### src/rtl/control_unit_if.sv
// Bus bundle between the multi-cycle control unit and the 16-bit datapath.
// The master side (controller) consumes the instruction and ALU flags and
// produces the full control word. The slave side (datapath) mirrors it.
interface control_unit_if;
  logic [15:0] IR_OUT;
  logic [3:0]  status;
  logic [2:0]  AA;
  logic [2:0]  BA;
  logic [2:0]  DA;
  logic        WR;
  logic [4:0]  FS;
  logic        C0;
  logic [15:0] K;
  logic        BSEL;
  logic        PCSEL;
  logic [1:0]  PS;
  logic        EN_ALU;
  logic        EN_B;
  logic        EN_PC;
  logic        ROM_EN;
  logic        EN_ADDRESS_ALU;
  logic        ENADDRESS_PC;
  logic        IR_EN;
  logic        MW;
  logic        MR;
  logic [2:0]  state;
  logic        halted;
  logic        illegal;

  modport master (
    input  IR_OUT, status,
    output AA, BA, DA, WR, FS, C0, K, BSEL, PCSEL, PS,
           EN_ALU, EN_B, EN_PC, ROM_EN, EN_ADDRESS_ALU, ENADDRESS_PC,
           IR_EN, MW, MR, state, halted, illegal
  );

  modport slave (
    output IR_OUT, status,
    input  AA, BA, DA, WR, FS, C0, K, BSEL, PCSEL, PS,
           EN_ALU, EN_B, EN_PC, ROM_EN, EN_ADDRESS_ALU, ENADDRESS_PC,
           IR_EN, MW, MR, state, halted, illegal
  );
endinterface

### src/rtl/control_unit.sv
// Multi-cycle control unit for the 16-bit datapath.
// Sequences FETCH, DECODE, EXEC and (for loads) MEM, and drives every select,
// enable and write strobe from the current state and the instruction register.
// Optional feature: define CU_LINK_EN to turn opcode 0xB into BL imm12, which
// saves the already-incremented PC into R7 while loading the branch target.
// Without it, opcode 0xB is undefined and runs as a NOP with an illegal pulse.
module control_unit (
  input  logic           clk,
  input  logic           reset,
  control_unit_if.master bus
);

  localparam logic [4:0] FS_ADD   = 5'b00100;
  localparam logic [4:0] FS_SUB   = 5'b00101;
  localparam logic [4:0] FS_AND   = 5'b00000;
  localparam logic [4:0] FS_OR    = 5'b00001;
  localparam logic [4:0] FS_PASSA = 5'b01100;

  localparam logic [3:0] OP_NOP  = 4'h0;
  localparam logic [3:0] OP_ADD  = 4'h1;
  localparam logic [3:0] OP_SUB  = 4'h2;
  localparam logic [3:0] OP_AND  = 4'h3;
  localparam logic [3:0] OP_OR   = 4'h4;
  localparam logic [3:0] OP_ADDI = 4'h5;
  localparam logic [3:0] OP_LD   = 4'h6;
  localparam logic [3:0] OP_ST   = 4'h7;
  localparam logic [3:0] OP_B    = 4'h8;
  localparam logic [3:0] OP_BZ   = 4'h9;
  localparam logic [3:0] OP_BNZ  = 4'hA;
  localparam logic [3:0] OP_BL   = 4'hB;
  localparam logic [3:0] OP_HALT = 4'hF;

  localparam logic [2:0] LINK_REG = 3'd7;

  typedef enum logic [2:0] {
    IDLE   = 3'd0,
    FETCH  = 3'd1,
    DECODE = 3'd2,
    EXEC   = 3'd3,
    MEM    = 3'd4,
    HALT   = 3'd5
  } state_t;

  typedef enum logic [3:0] {
    CLS_NOP,
    CLS_ALU,
    CLS_ADDI,
    CLS_LOAD,
    CLS_STORE,
    CLS_BRANCH,
    CLS_LINK,
    CLS_HALT,
    CLS_ILLEGAL
  } class_t;

  state_t      state_q;
  state_t      state_d;
  logic [3:0]  flags_q;
  logic        unused_flags;

  logic [3:0]  op;
  logic [2:0]  rd;
  logic [2:0]  ra;
  logic [2:0]  rb;
  logic [15:0] imm6_k;
  logic [15:0] imm12_k;

  class_t      cls;
  logic [4:0]  alu_fs;
  logic        alu_c0;
  logic        branch_taken;
  logic        flag_load;

  logic [2:0]  aa;
  logic [2:0]  ba;
  logic [2:0]  da;
  logic        wr;
  logic [4:0]  fs;
  logic        c0;
  logic [15:0] k;
  logic        bsel;
  logic        pcsel;
  logic [1:0]  ps;
  logic        en_alu;
  logic        en_b;
  logic        en_pc;
  logic        rom_en;
  logic        en_address_alu;
  logic        enaddress_pc;
  logic        ir_en;
  logic        mw;
  logic        mr;
  logic        halted;
  logic        illegal;

  assign op      = bus.IR_OUT[15:12];
  assign rd      = bus.IR_OUT[11:9];
  assign ra      = bus.IR_OUT[8:6];
  assign rb      = bus.IR_OUT[5:3];
  assign imm6_k  = {10'd0, bus.IR_OUT[5:0]};
  assign imm12_k = {4'd0, bus.IR_OUT[11:0]};

  // V, C and N are latched alongside Z for future condition codes; only Z steers branches today.
  assign unused_flags = ^flags_q[3:1];

  // Classify the opcode and pick the ALU function for the register-register group.
  always_comb begin
    cls    = CLS_ILLEGAL;
    alu_fs = FS_ADD;
    alu_c0 = 1'b0;
    case (op)
      OP_NOP:  cls = CLS_NOP;
      OP_ADD:  begin cls = CLS_ALU; alu_fs = FS_ADD; end
      OP_SUB:  begin cls = CLS_ALU; alu_fs = FS_SUB; alu_c0 = 1'b1; end
      OP_AND:  begin cls = CLS_ALU; alu_fs = FS_AND; end
      OP_OR:   begin cls = CLS_ALU; alu_fs = FS_OR;  end
      OP_ADDI: cls = CLS_ADDI;
      OP_LD:   cls = CLS_LOAD;
      OP_ST:   cls = CLS_STORE;
      OP_B,
      OP_BZ,
      OP_BNZ:  cls = CLS_BRANCH;
`ifdef CU_LINK_EN
      OP_BL:   cls = CLS_LINK;
`else
      OP_BL:   cls = CLS_ILLEGAL;
`endif
      OP_HALT: cls = CLS_HALT;
      default: cls = CLS_ILLEGAL;
    endcase
  end

  // Resolve branch direction from the Z flag captured by the last ALU instruction.
  always_comb begin
    branch_taken = 1'b0;
    case (op)
      OP_B:    branch_taken = 1'b1;
      OP_BZ:   branch_taken = flags_q[0];
      OP_BNZ:  branch_taken = ~flags_q[0];
      default: branch_taken = 1'b0;
    endcase
  end

  assign flag_load = (state_q == EXEC) && ((cls == CLS_ALU) || (cls == CLS_ADDI));

  // Next-state sequencing: loads take an extra MEM cycle, HALT parks until reset.
  always_comb begin
    state_d = state_q;
    case (state_q)
      IDLE:    state_d = FETCH;
      FETCH:   state_d = DECODE;
      DECODE:  state_d = EXEC;
      EXEC: begin
        if (cls == CLS_LOAD) begin
          state_d = MEM;
        end else if (cls == CLS_HALT) begin
          state_d = HALT;
        end else begin
          state_d = FETCH;
        end
      end
      MEM:     state_d = FETCH;
      HALT:    state_d = HALT;
      default: state_d = IDLE;
    endcase
  end

  // State and flag registers; a low reset wins over any flag update in the same cycle.
  always_ff @(posedge clk) begin
    if (!reset) begin
      state_q <= IDLE;
      flags_q <= 4'd0;
    end else begin
      state_q <= state_d;
      if (flag_load) begin
        flags_q <= bus.status;
      end
    end
  end

  // Control word decode: everything defaults to 0 and each phase raises only what it needs.
  always_comb begin
    aa             = 3'd0;
    ba             = 3'd0;
    da             = 3'd0;
    wr             = 1'b0;
    fs             = 5'd0;
    c0             = 1'b0;
    k              = 16'd0;
    bsel           = 1'b0;
    pcsel          = 1'b0;
    ps             = 2'b00;
    en_alu         = 1'b0;
    en_b           = 1'b0;
    en_pc          = 1'b0;
    rom_en         = 1'b0;
    en_address_alu = 1'b0;
    enaddress_pc   = 1'b0;
    ir_en          = 1'b0;
    mw             = 1'b0;
    mr             = 1'b0;
    halted         = 1'b0;
    illegal        = 1'b0;
    case (state_q)
      FETCH: begin
        enaddress_pc = 1'b1;
        rom_en       = 1'b1;
        ir_en        = 1'b1;
        ps           = 2'b01;
      end
      DECODE: begin
        aa = ra;
        ba = rb;
      end
      EXEC: begin
        case (cls)
          CLS_ALU: begin
            aa     = ra;
            ba     = rb;
            da     = rd;
            wr     = 1'b1;
            en_alu = 1'b1;
            fs     = alu_fs;
            c0     = alu_c0;
          end
          CLS_ADDI: begin
            aa     = ra;
            da     = rd;
            wr     = 1'b1;
            en_alu = 1'b1;
            fs     = FS_ADD;
            bsel   = 1'b1;
            k      = imm6_k;
          end
          CLS_LOAD: begin
            aa             = ra;
            fs             = FS_PASSA;
            en_address_alu = 1'b1;
            mr             = 1'b1;
          end
          CLS_STORE: begin
            aa             = ra;
            ba             = rb;
            fs             = FS_PASSA;
            en_address_alu = 1'b1;
            en_b           = 1'b1;
            mw             = 1'b1;
          end
          CLS_BRANCH: begin
            if (branch_taken) begin
              pcsel = 1'b1;
              k     = imm12_k;
              ps    = 2'b10;
            end
          end
          CLS_LINK: begin
            en_pc = 1'b1;
            wr    = 1'b1;
            da    = LINK_REG;
            pcsel = 1'b1;
            k     = imm12_k;
            ps    = 2'b10;
          end
          CLS_ILLEGAL: begin
            illegal = 1'b1;
          end
          default: begin
          end
        endcase
      end
      MEM: begin
        aa             = ra;
        fs             = FS_PASSA;
        en_address_alu = 1'b1;
        mr             = 1'b1;
        wr             = 1'b1;
        da             = rd;
      end
      HALT: begin
        halted = 1'b1;
      end
      default: begin
      end
    endcase
  end

  assign bus.AA             = aa;
  assign bus.BA             = ba;
  assign bus.DA             = da;
  assign bus.WR             = wr;
  assign bus.FS             = fs;
  assign bus.C0             = c0;
  assign bus.K              = k;
  assign bus.BSEL           = bsel;
  assign bus.PCSEL          = pcsel;
  assign bus.PS             = ps;
  assign bus.EN_ALU         = en_alu;
  assign bus.EN_B           = en_b;
  assign bus.EN_PC          = en_pc;
  assign bus.ROM_EN         = rom_en;
  assign bus.EN_ADDRESS_ALU = en_address_alu;
  assign bus.ENADDRESS_PC   = enaddress_pc;
  assign bus.IR_EN          = ir_en;
  assign bus.MW             = mw;
  assign bus.MR             = mr;
  assign bus.state          = state_q;
  assign bus.halted         = halted;
  assign bus.illegal        = illegal;

endmodule

### src/flat_wrapper.sv
// flat-port wrapper written by rule: the top's interface ports become plain ports
module control_unit_flat 
  (clk, reset, bus_IR_OUT, bus_status, bus_AA, bus_BA, bus_DA, bus_WR, bus_FS, bus_C0, bus_K, bus_BSEL, bus_PCSEL, bus_PS, bus_EN_ALU, bus_EN_B, bus_EN_PC, bus_ROM_EN, bus_EN_ADDRESS_ALU, bus_ENADDRESS_PC, bus_IR_EN, bus_MW, bus_MR, bus_state, bus_halted, bus_illegal);
  control_unit_if bus_i ();
  input  logic clk;
  input  logic reset;
  input wire logic [$bits(bus_i.IR_OUT)-1:0] bus_IR_OUT;
  input wire logic [$bits(bus_i.status)-1:0] bus_status;
  output wire logic [$bits(bus_i.AA)-1:0] bus_AA;
  output wire logic [$bits(bus_i.BA)-1:0] bus_BA;
  output wire logic [$bits(bus_i.DA)-1:0] bus_DA;
  output wire logic [$bits(bus_i.WR)-1:0] bus_WR;
  output wire logic [$bits(bus_i.FS)-1:0] bus_FS;
  output wire logic [$bits(bus_i.C0)-1:0] bus_C0;
  output wire logic [$bits(bus_i.K)-1:0] bus_K;
  output wire logic [$bits(bus_i.BSEL)-1:0] bus_BSEL;
  output wire logic [$bits(bus_i.PCSEL)-1:0] bus_PCSEL;
  output wire logic [$bits(bus_i.PS)-1:0] bus_PS;
  output wire logic [$bits(bus_i.EN_ALU)-1:0] bus_EN_ALU;
  output wire logic [$bits(bus_i.EN_B)-1:0] bus_EN_B;
  output wire logic [$bits(bus_i.EN_PC)-1:0] bus_EN_PC;
  output wire logic [$bits(bus_i.ROM_EN)-1:0] bus_ROM_EN;
  output wire logic [$bits(bus_i.EN_ADDRESS_ALU)-1:0] bus_EN_ADDRESS_ALU;
  output wire logic [$bits(bus_i.ENADDRESS_PC)-1:0] bus_ENADDRESS_PC;
  output wire logic [$bits(bus_i.IR_EN)-1:0] bus_IR_EN;
  output wire logic [$bits(bus_i.MW)-1:0] bus_MW;
  output wire logic [$bits(bus_i.MR)-1:0] bus_MR;
  output wire logic [$bits(bus_i.state)-1:0] bus_state;
  output wire logic [$bits(bus_i.halted)-1:0] bus_halted;
  output wire logic [$bits(bus_i.illegal)-1:0] bus_illegal;
  assign bus_i.IR_OUT = bus_IR_OUT;
  assign bus_i.status = bus_status;
  assign bus_AA = bus_i.AA;
  assign bus_BA = bus_i.BA;
  assign bus_DA = bus_i.DA;
  assign bus_WR = bus_i.WR;
  assign bus_FS = bus_i.FS;
  assign bus_C0 = bus_i.C0;
  assign bus_K = bus_i.K;
  assign bus_BSEL = bus_i.BSEL;
  assign bus_PCSEL = bus_i.PCSEL;
  assign bus_PS = bus_i.PS;
  assign bus_EN_ALU = bus_i.EN_ALU;
  assign bus_EN_B = bus_i.EN_B;
  assign bus_EN_PC = bus_i.EN_PC;
  assign bus_ROM_EN = bus_i.ROM_EN;
  assign bus_EN_ADDRESS_ALU = bus_i.EN_ADDRESS_ALU;
  assign bus_ENADDRESS_PC = bus_i.ENADDRESS_PC;
  assign bus_IR_EN = bus_i.IR_EN;
  assign bus_MW = bus_i.MW;
  assign bus_MR = bus_i.MR;
  assign bus_state = bus_i.state;
  assign bus_halted = bus_i.halted;
  assign bus_illegal = bus_i.illegal;
  control_unit u_core (.clk(clk), .reset(reset), .bus(bus_i));
endmodule
### config.mk
export PLATFORM = ihp-sg13g2
export DESIGN_NAME = control_unit_flat
export DESIGN_NICKNAME = d
export VERILOG_FILES = /design/src/rtl/control_unit_if.sv /design/src/rtl/control_unit.sv /design/src/flat_wrapper.sv
export SDC_FILE = /design/constraint.sdc
export NUM_CORES = 1
export LEC_CHECK = 0
export ABC_AREA = 1
export CAP_MARGIN = 20
export CELL_PAD_IN_SITES_DETAIL_PLACEMENT = 1
export CELL_PAD_IN_SITES_GLOBAL_PLACEMENT = 1
export CORE_AREA = 20 20 83 86
export DETAILED_ROUTE_END_ITERATION = 8
export DIE_AREA = 0 0 103 106
export DONT_BUFFER_PORTS = 1
export PLACE_DENSITY = 0.69
export REMOVE_ABC_BUFFERS = 1
export SLEW_MARGIN = 15
export SYNTH_ARGS = -nofsm -noshare
export SYNTH_HDL_FRONTEND = slang
export SYNTH_SLANG_ARGS = --single-unit
### constraint.sdc
create_clock -name clk -period 0.95 [get_ports clk]
set_input_delay 0.19 -clock clk [delete_from_list [all_inputs] [get_ports clk]]
set_output_delay 0.19 -clock clk [all_outputs]
set_load 0.01 [all_outputs]
# Word level (Yosys, flattened, before mapping)

Index checks and enable logic that the tools add are counted.

Equality and inequality tests: 24
Bitwise operators: 1
Multiplexer cells: 44
Reduce and logical (&&, ||, !) cells: 13

Operators by type and width:

| kind                                          | number |
|---|---|
| case mux 16 bit (3 select lines)              | 1 |
| == test 4 x 3 -> 1 bit, second input constant | 8 |
| case mux 4 bit (7 select lines)               | 1 |
| case mux 3 bit (2 select lines)               | 4 |
| == test 4 bit, second input constant          | 5 |
| two-way mux 1 bit                             | 20 |
| == test 4 x 2 -> 1 bit, second input constant | 4 |
| two-way mux 16 bit                            | 1 |
| case mux 3 bit (5 select lines)               | 1 |
| two-way mux 12 bit                            | 1 |
| two-way mux 3 bit                             | 4 |
| case mux 4 bit (3 select lines)               | 1 |
| case mux 5 bit (2 select lines)               | 1 |
| OR reduction 2 bit                            | 5 |
| case mux 3 bit (3 select lines)               | 1 |
| == test 4 x 1 -> 1 bit, second input constant | 2 |
| case mux 1 bit (2 select lines)               | 4 |
| case mux 2 bit (2 select lines)               | 2 |
| OR reduction 4 bit                            | 2 |
| == test 3 x 2 -> 1 bit, second input constant | 2 |
| == test 3 bit, second input constant          | 2 |
| OR reduction 3 bit                            | 2 |
| zero test 4 bit                               | 1 |
| == test 3 x 1 -> 1 bit, second input constant | 1 |
| other kinds (6)                               | 6 |

Bits in registers: 4
Logic and storage cells: 84

# Depth between registers and ports, before layout

Gate-level depths: netlist of the first run.

Word-level depth: 7
Mapped depth: 9
Gate-level depth less buffers: 8

# Least setup slack after synthesis of the first run

OpenSTA, ideal clock, no wires.

Kind: register -> output
From: register u_core.state_q[0] (netlist: u_core.bus.state[0])
To: output bus_K[10]
Arrival: 0.778 ns
Path slack: -0.018 ns
Cell stages (with the launch flop): 8
Cells stage by stage: dfrbpq_1 > inv_4 > nor2_2 > nand2_2 > buf_4 > nor2_2 > inv_2 > nor2_1

Word-level cells in the longest chain between the ends: 2

Ends and longest elaborated chain:

| what                   | RTL line            | RTL |
|---|---|---|
| start, declared        | control_unit.sv:56  | `state_t state_q;` |
| start signal, assigned | control_unit.sv:174 | `state_q <= state_d;` |
| == test 3 x 2 -> 1 bit | control_unit.sv:204 | `case (state_q)` |
| two-way mux 16 bit     | control_unit.sv:204 |  |
| end, declared          | flat_wrapper.sv:15  | `output wire logic [$bits(bus_i.K)-1:0] bus_K;` |

No other way between the ends.

# Final worst setup path of the first run

From: register u_core.state_q[0] (netlist: u_core.bus.state[0])
To: output bus_K[3]

Same word-level chain as after synthesis.

==> results.md, run 1 <==
* GP Congestion at 0.571
* Worst Hold Path EP: u_core.flags_q[0]$_SDFFE_PN0P_
* Clk buf depth at 2
* Crit path required time at 760 ps
* LEAKAGE at 111 nW
* Initial DRC count at 49
* Placed Cells at 144
* Drt drc at 0
* Failing checks: setup timing
* Nature of the critical path endpoint: output pin
* Clock Sinks at 4
* XOR/XNOR share of the synthesized area at 0%
* Yosys warning total at 1
* Vias/cell at 5.41
* Hold Slack at 147 ps
* Pin count of the biggest net entering global routing at 11
* H-tree levels at 1
* Fmax at 859 MHz
* First-pass GRT wire length at 6540 um
* Post-synthesis average cell area at 9.58 um2
* Max capacitance violation total at 0
* Worst Skew at 0.622 ps
* Metal2 GRT Util at 15.8%
* Vias in the first global route at 918
* I/O Pins at 72
* Outcome: finished with violations
* Core Rows at 16
* Total die area at 10900 um2
* HPWL after detailed placement at 3470 um
* Largest family of logic cells by synthesized area: simple AND/OR/NAND/NOR gates
* Die Y at 106 um
* Worst-margin pin slew at 222 ps
* Yosys cell types at 22
* Pre-CTS setup slack at -41.5 ps
* Final WL at 5010 um
* Min-delay src: reset
* Setup violators final at 37
* Core area at 3770 um2
* Final Max Slew Viols at 0
* Hold path depth at 2
* Hold Vio Cnt, Final at 0
* Post-synthesis compound-gate area fraction at 8.03%
* Worst rel slew slack at 91.2%
* Grt Metal3 use at 7.83%
* Post-synth design cell area at 1200 um2
* Worst r2r src: u_core.bus.state[0]$_SDFF_PN0_
* Final net count at 193
* Via Count at 915
* Gr usage total at 5.60%
* Filler cells at 312
* Tap cells at 0
* Clock transition at path regs at 30 ps
* Worst VDD drop at 6.45 mV
* Port Buffers at 0
* Pre-antenna DRT Iters at 4
* HP Class: input pin to flop
* CTS tree: built
* Final WS setup at -214 ps
* Number of buffers created by CTS at 3
* Starting Density at 31.7%
* R2R Setup Slk at -90 ps
* Critical R2R Capture: u_core.bus.state[2]$_SDFF_PN0_
* Clock Latency Late Sink at 140 ps
* Initial antenna violation count at 0
* RSZ-0062 raised after global routing: yes
* CP startpoint kind: flop
* Post-Synthesis Cells at 125
* DR WL/cell at 29.6 um
* CP Class: flop to output pin
* Seq cells post-synth at 4
* Post-route insts no fill at 169
* GRT Residual Overflow at 0
* Chip width at 103 um
* Final ANT Viol Nets at 0
* Mux contribution to synthesized area at 0%
* P&R area growth vs syn at 53.5%
* P per Cell Area at 304 nW/um2
* GR Util Metal4 at 0%
* Root buf cell: buf_2
* CP Data Arrival Time at 970 ps
* Worst R2R Path Depth at 10
* Sequential fraction of the synthesis area at 16.4%
* Final TNS setup at -5360 ps
* CP max FO at 6
* Busiest grt layer: Metal2
* Share of layout cells above drive strength 1 at 54.4%
* Minimum clock period at 1160 ps
* Simple-gate portion of the synthesized area at 47.6%
* Max-fanout violation count at 0
* Fin crit share at 123%
* Cts hold-fix bufs at 0
* Ant diodes at 0
## layer usage
layer | part of all wire (%) | routed length, um | vias up
Metal1 | - | - | 447
Metal2 | 63 | 3150 | 462
Metal3 | 37 | 1830 | 6
Metal4 | 0.56 | 28 | 0
Metal5 | 0 | 0 | -
## cells by family after synthesis
family / count (synthesis)
other cells: 2
flops: 4
compound gates: 10
simple gates: 64
buf+inv: 45
## what timing repair did
item | CTS | global route
pin swaps | 6 | 10
gates resized for setup | 45 | 20
setup buffers | 14 | 11
setup endpoints to repair | 40 | 42
## stage by stage
stage	power, mW	area [um2]	utilization [%]
global placement	0.372	1330	35.3
global route	0.595	1840	48.7
floorplan	0.338	1130	-
CTS	0.516	1620	43.0
finish	0.559	1840	48.7
detailed placement	0.377	1330	35.3
## worst max-delay path by stage
stage	start	end	slack, ps	cells past startpoint
finish	u_core.bus.state[0]$_SDFF_PN0_	bus_K[3]	-210	7
global route	u_core.bus.state[0]$_SDFF_PN0_	bus_K[3]	-270	7
CTS	u_core.bus.state[0]$_SDFF_PN0_	bus_MR	-140	7
detailed placement	u_core.bus.state[0]$_SDFF_PN0_	bus_K[10]	-40	7
global placement	u_core.bus.state[0]$_SDFF_PN0_	bus_K[10]	-10	7
floorplan	u_core.bus.state[0]$_SDFF_PN0_	bus_BA[0]	-140	8
## layout make-up
| type | instances | area [um2] | share of cell area, % |
|---|---|---|---|
| flip-flops and latches | 4 | 200 | 10.9 |
| inverters | 30 | 218 | 11.8 |
| clock buffers | 3 | 27.2 | 1.48 |
| tie cells | 11 | 79.8 | 4.34 |
| repair buffers | 47 | 481 | 26.2 |
| multi-input cells | 74 | 833 | 45.3 |
## sequential cells by signal, indices dropped and copies added, names as in the netlist
name,flops
u_core.bus.state,3
u_core.flags_q,1
## synth_stat cells
| cell type | instances | area [um2] |
|---|---|---|
| inv_4 | 4 | 43.5 |
| a21oi_1 | 6 | 54.4 |
| nor2_2 | 9 | 98.0 |
| nand2b_2 | 1 | 14.5 |
| nand2_1 | 9 | 65.3 |
| nor4_1 | 2 | 21.8 |
| dfrbpq_1 | 4 | 196 |
| buf_1 | 13 | 94.3 |
| nor2b_1 | 1 | 9.07 |
| a221oi_1 | 1 | 14.5 |
| nand3_1 | 4 | 36.3 |
| inv_2 | 2 | 14.5 |
| o21ai_1 | 3 | 27.2 |
| buf_8 | 1 | 23.6 |
| nor3_1 | 11 | 99.8 |
| nand2_2 | 7 | 76.2 |
| nor2_1 | 19 | 138 |
| tielo | 1 | 7.26 |
| inv_1 | 24 | 131 |
| buf_4 | 1 | 14.5 |
| tiehi | 1 | 7.26 |
| nand4_1 | 1 | 10.9 |
## where the power goes
group	internal, mW	switching, mW	total [mW]
sequential	0.241	0.00769	0.248
clock	0.0615	0.0417	0.103
combinational	0.0790	0.129	0.208
## critical path, stage by stage (launching register included)
cell,delay [ps]
dfrbpq_2,200
inv_4,40
nor2_2,70
nand2_2,120
buf_8,120
buf_1,70
nor3_2,100
buf_2,120
## placed cells by master (no fill, tap or decap)
| cell | n |
|---|---|
| dfrbpq_2 | 2 |
| buf_8 | 6 |
| nor3_2 | 9 |
| nor2_1 | 2 |
| nor3_1 | 2 |
| nand4_1 | 1 |
| inv_1 | 18 |
| tielo | 7 |
| a221oi_1 | 1 |
| nor2b_1 | 1 |
| dfrbpq_1 | 2 |
| nand2_1 | 7 |
| o21ai_1 | 3 |
| a21oi_2 | 2 |
| a21oi_1 | 4 |
| nand3_1 | 4 |
| nor4_2 | 2 |
| nor2_2 | 26 |
| inv_4 | 9 |
| nand2_2 | 9 |
| buf_2 | 22 |
| tiehi | 4 |
| inv_2 | 3 |
| buf_1 | 21 |
| buf_4 | 1 |
| nand2b_2 | 1 |
No activity file was read; power rests on OpenSTA's default activity.
==> inputs of run 2 (changes only) <==
PLACE_DENSITY = 0.6   (was 0.69)
==> run 2 against run 1 <==
  * Critical endpoint is now bus_K[9]
  * The run still ends with setup timing unresolved
  * Total power shrank 5.7%
  * Highest routed layer is now Metal3
  * Largest power group unchanged
  * Final cell count is 4.1% lower
  * Utilization is 3.2 points lower
  * Die area stayed put
==> results.md, run 2 (synthesis gave the netlist of run 1 again) <==
* Worst VDD drop at 2.58 mV (-60%)
* Pre-antenna DRT Iters at 3 (-1)
* Number of buffers created by CTS at 3 (unchanged)
* Clock share of power at 19.6% (+1.1 points)
* Via Count at 770 (-16%)
* P&R area growth vs syn at 43.3%
* LEAKAGE at 119 nW (+6.9%)
* Commonest non-fill, non-tap cell in the layout: nor2_2
* Tap cells at 0 (unchanged)
* Final TNS setup at -4430 ps (+935 ps)
* Starting Density at 31.7% (unchanged)
* H-tree levels at 1 (unchanged)
* Comb pwr share at 33.4% (-3.8 points)
* Outcome: finished with violations
* Setup violators final at 37 (unchanged)
* Most frequent cells in the layout: 25 x nor2_2, 20 x buf_2, 19 x inv_1, 19 x buf_1
* Switching Share at 31.1% (-0.75 points)
* Sw Pwr at 0.164 mW (-7.9%)
* CTS tree: built
* Drt drc at 0 (unchanged)
* HPWL after detailed placement at 3580 um (+3.0%)
* Total die area at 10900 um2 (unchanged)
* Gr usage total at 5.06% (-0.54 points)
* Port Buffers at 0 (unchanged)
* DR WL/cell at 26.0 um (-12%)
* Worst Skew at 1.45 ps (+0.824 ps)
* Clock transition at path regs at 30 ps (about the same)
* CP startpoint kind: flop
* RSZ-0062 raised after global routing: yes
* Root buf cell: buf_2
* P per Cell Area at 307 nW/um2 (+0.99%)
* CP max FO at 6 (unchanged)
* Worst-margin pin slew at 179 ps (-42.3 ps)
* Cts hold-fix bufs at 0 (unchanged)
* Initial DRC count at 34 (-31%)
* Core area at 3770 um2 (unchanged)
* Placed Instance Area at 1360 um2 (+2.0%)
* Failing checks: setup timing
* Fmax at 899 MHz (+4.7%)
* Layout Utilization at 45.5% (-3.2 points)
* Final ANT Viol Nets at 0 (unchanged)
* Clock Sinks at 4 (unchanged)
* HP Class: input pin to flop
* Initial antenna violation count at 0 (unchanged)
* Final net count at 186 (-3.6%)
* I/O Pins at 72 (unchanged)
* Chip width at 103 um (unchanged)
* Vias in the first global route at 812 (-12%)
* Final WL at 4220 um (-16%)
* Minimum clock period at 1110 ps (-52.0 ps)
* CP Class: flop to output pin
* Final Max Slew Viols at 0 (unchanged)
* Clk buf depth at 2 (unchanged)
* Max-fanout violation count at 0 (unchanged)
* Ant diodes at 0 (unchanged)
* Die Y at 106 um (unchanged)
* Vias/cell at 4.75 (-12%)
* Filler cells at 312 (unchanged)
* Seq pwr share at 46.9% (+2.5 points)
* Pint at 0.363 mW (-4.7%)
* First-pass GRT wire length at 5930 um (-9.4%)
* Hold Vio Cnt, Final at 0 (unchanged)
* Max capacitance violation total at 0 (unchanged)
* Largest register FFs at 3 (unchanged)
* Clock Latency Late Sink at 140 ps (about the same)
* Fin crit share at 117% (-5.5 points)
* Pin count of the biggest net entering global routing at 11 (unchanged)
* Crit path required time at 760 ps (about the same)
* Final WS setup at -162 ps (+52.0 ps)
* Nature of the critical path endpoint: output pin
* GRT Residual Overflow at 0 (unchanged)
* GP Congestion at 0.590 (+3.2%)
* Core Rows at 16 (unchanged)
* Hold Slack at 134 ps (-13.8 ps)
* CP Data Arrival Time at 920 ps (-50 ps)
* Design area at 1720 um2 (-6.6%)
* Share of layout cells above drive strength 1 at 51.9% (-2.6 points)
* Worst rel slew slack at 92.9% (+1.7 points)
run 2: timing repair:
action	4_1_cts	5_1_grt
gates resized for setup	39	13
setup endpoints to repair	40	42
setup buffers	6	12
pin swaps	9	11
run 2: stage by stage:
stage	worst slack (ps)	instances	total power [mW]
after floorplan	-139	119	0.338
after detailed placement	-44.3	147	0.380
final	-162	162	0.527
after global routing	-254	162	0.558
after global placement	-31.6	147	0.376
after CTS	-174	155	0.510
run 2: worst max-delay path: stages (launching register included):
cell      delay [ps]
dfrbpq_2         200
inv_4             30
nor2_2            70
nand2_2          110
buf_1            100
nor2_2           100
inv_4             70
nor2_2            90
run 2: final timing paths:
path / from / end / slack (ps) / cells past startpoint
worst max-delay path: u_core.bus.state[0]$_SDFF_PN0_ / bus_K[9] / -160 / 7
worst min-delay path: reset / u_core.flags_q[0]$_SDFFE_PN0P_ / 130 / 2
worst max register to register: u_core.bus.state[0]$_SDFF_PN0_ / u_core.flags_q[0]$_SDFFE_PN0P_ / -20 / 10
worst min register to register: u_core.flags_q[0]$_SDFFE_PN0P_ / u_core.flags_q[0]$_SDFFE_PN0P_ / 440 / 4
run 2: final cells by class:
| type | instances | area, um2 | area share (%) |
|---|---|---|---|
| tie cells | 11 | 79.8 | 4.65 |
| clock buffers | 3 | 27.2 | 1.59 |
| repair buffers | 40 | 377 | 22.0 |
| multi-input cells | 74 | 824 | 48.0 |
| inverters | 30 | 209 | 12.2 |
| flip-flops and latches | 4 | 200 | 11.6 |
run 2: power groups by stage:
stage / combinational [mW] / sequential (mW) / clock [mW]
floorplan: 0.0883 / 0.249 / 0
global placement: 0.129 / 0.248 / 0
detailed placement: 0.132 / 0.248 / 0
CTS: 0.157 / 0.248 / 0.105
global route: 0.198 / 0.248 / 0.111
finish: 0.176 / 0.248 / 0.104
run 2: per-layer routing:
layer / global-route usage [%] / routed length (um) / up-vias / part of all wire [%]
Metal1: - / - / 436 / -
Metal2: 14.9 / 2670 / 334 / 63
Metal3: 6.62 / 1540 / 0 / 37
Metal4: 0 / 0 / 0 / 0
Metal5: 0 / 0 / - / 0
==> inputs of run 3 (changes only) <==
CELL_PAD_IN_SITES_GLOBAL_PLACEMENT = 2   (was 1)
CORE_AREA = unset   (was 20 20 83 86)
CORE_MARGIN = 20   (was unset)
CORE_UTILIZATION = 29   (was unset)
CTS_CLUSTER_DIAMETER = 80   (was unset)
DIE_AREA = unset   (was 0 0 103 106)
PLACE_DENSITY = 0.75   (was 0.6)
==> run 3 against run 2 <==
  * The run still ends with setup timing unresolved
  * Design area is 6.7% lower
  * Wire length shrank 4.0%
  * Utilization decreased by 4.0 points
  * Sequential cell count stayed put
  * Register-to-register slack better by 70 ps
  * Non-clock buffer count decreased by 9
==> results.md, run 3 (synthesis gave the netlist of run 1 again) <==
* Min-delay src: reset
* Pre-antenna DRT Iters at 4 (+1)
* Core Rows at 16 (unchanged)
* Clock Latency Late Sink at 140 ps (about the same)
* Ant diodes at 0 (unchanged)
* Nature of the critical path endpoint: output pin
* Root buf cell: buf_2
* Initial antenna violation count at 0 (unchanged)
* Cts hold-fix bufs at 0 (unchanged)
* Post-route insts no fill at 153 (-5.6%)
* DR WL/cell at 26.4 um (+1.6%)
* CP startpoint kind: flop
* Final ANT Viol Nets at 0 (unchanged)
* Final Max Slew Viols at 0 (unchanged)
* Total die area at 10900 um2 (-0.44%)
* Hold Slack at 141 ps (+7.17 ps)
* Design area at 1600 um2 (-6.7%)
* Vias in the first global route at 813 (+0.12%)
* Comb pwr share at 31.0% (-2.4 points)
* Via Count at 743 (-3.5%)
* Switching Share at 30.8% (-0.35 points)
* Sw Pwr at 0.156 mW (-4.9%)
* Clk buf depth at 2 (unchanged)
* P&R area growth vs syn at 33.8%
* CP max FO at 5 (-1)
* Die Y at 104 um (-1.6%)
* HP Class: input pin to flop
* Gr usage total at 5.04% (-0.021 points)
* Core area at 3860 um2 (+2.3%)
* Port Buffers at 0 (unchanged)
* First-pass GRT wire length at 5820 um (-1.8%)
* Worst r2r src: u_core.bus.state[0]$_SDFF_PN0_
* Final net count at 177 (-4.8%)
* Commonest non-fill, non-tap cell in the layout: nor2_2
* Pint at 0.351 mW (-3.4%)
* Initial DRC count at 42 (+24%)
* Placed Instance Area at 1330 um2 (-1.9%)
* GP Congestion at 0.558 (-5.4%)
* Final TNS setup at -3780 ps (+648 ps)
* Placed Cells at 144 (-2.0%)
* Max-fanout violation count at 0 (unchanged)
* CP Data Arrival Time at 900 ps (-20 ps)
* Fin crit share at 115% (-2.1 points)
* Outcome: finished with violations
* Hold Vio Cnt, Final at 0 (unchanged)
* Final Power at 0.507 mW (-3.9%)
* Pin count of the biggest net entering global routing at 11 (unchanged)
* Tap cells at 0 (unchanged)
* Number of buffers created by CTS at 3 (unchanged)
* Chip width at 104 um (+1.2%)
* Clock Sinks at 4 (unchanged)
* Clock share of power at 20.2% (+0.6 points)
* Setup violators final at 35 (-5.4%)
* Layout Utilization at 41.5% (-4.0 points)
* Crit path required time at 760 ps (about the same)
* I/O Pins at 72 (unchanged)
* Pre-CTS setup slack at -26.8 ps (+17.5 ps)
* Worst rel slew slack at 91.8% (-1.0 points)
* H-tree levels at 1 (unchanged)
* CTS tree: built
* RSZ-0062 raised after global routing: yes
* Starting Density at 31.0% (-0.72 points)
* Final WS setup at -142 ps (+19.8 ps)
* Minimum clock period at 1090 ps (-19.8 ps)
* P per Cell Area at 317 nW/um2 (+3.0%)
* Worst Skew at 0.0983 ps (-1.35 ps)
* Seq pwr share at 48.8% (+1.9 points)
* Max capacitance violation total at 0 (unchanged)
* GRT Residual Overflow at 0 (unchanged)
* Vias/cell at 4.86 (+2.2%)
* Most frequent cells in the layout: 25 x nor2_2, 19 x inv_1, 16 x buf_2
* Worst VDD drop at 4.02 mV (+56%)
* HPWL after detailed placement at 3510 um (-1.9%)
* Drt drc at 0 (unchanged)
* Final WL at 4050 um (-4.0%)
* Largest register FFs at 3 (unchanged)
* Share of layout cells above drive strength 1 at 47.7% (-4.1 points)
* Clock transition at path regs at 30 ps (about the same)
* Fmax at 915 MHz (+1.8%)
* Worst-margin pin slew at 205 ps (+25.4 ps)
* Origin of the worst setup path: u_core.bus.state[0]$_SDFF_PN0_
* CP Class: flop to output pin
* Failing checks: setup timing
* LEAKAGE at 133 nW (+12%)
## run 3: changes by cell type in the layout (fill, tap and decap cells not counted), moves of 4 or more
| cell | before | now |
|---|---|---|
| nor3_1 | 2 | 7 |
| buf_2 | 20 | 16 |
| nor3_2 | 9 | 4 |
| buf_1 | 19 | 15 |
## run 3: layer usage
metal / routed length (um) / GRT usage [%] / up-vias / part of all wire [%]
Metal1: - / - / 415 / -
Metal2: 2450 / 14.0 / 324 / 61
Metal3: 1590 / 7.07 / 4 / 39
Metal4: 7 / 0 / 0 / 0.17
Metal5: 0 / 0 / - / 0
## run 3: final cells by class
| type | count | area, um2 |
|---|---|---|
| fill | 313 | 2260 |
| multi-input combinational | 74 | 778 |
| timing repair buffer | 31 | 298 |
| inverter | 30 | 220 |
| sequential | 4 | 200 |
| tie | 11 | 79.8 |
| clock buffer | 3 | 27.2 |
## run 3: critical path, cell delays in order, from the launching register on
cell      delay [ps]
dfrbpq_2         190
inv_4             30
nor2_2            70
nand2_2          110
inv_4             60
nand2_2           60
nor2_2            70
buf_2             90
buf_8             70
## run 3: power groups by stage
stage	registers, mW	clock network, mW	logic [mW]
after floorplan	0.249	0	0.0883
after global placement	0.248	0	0.124
after detailed placement	0.248	0	0.129
after CTS	0.248	0.103	0.152
after global routing	0.249	0.115	0.176
final	0.248	0.103	0.157
## run 3: worst paths after layout
kind,endpoint,slack [ps],cells past startpoint
setup / recovery,bus_MW,-140,8
hold / removal,u_core.flags_q[0]$_SDFFE_PN0P_,140,2
setup reg to reg,u_core.flags_q[0]$_SDFFE_PN0P_,50,9
hold reg to reg,u_core.bus.state[2]$_SDFF_PN0_,450,4
## run 3: timing repair
| action | CTS | global route |
|---|---|---|
| setup endpoints to repair | 39 | 42 |
| resized for setup | 37 | 9 |
| pin swaps | 4 | 8 |
| setup buffers | 4 | 5 |
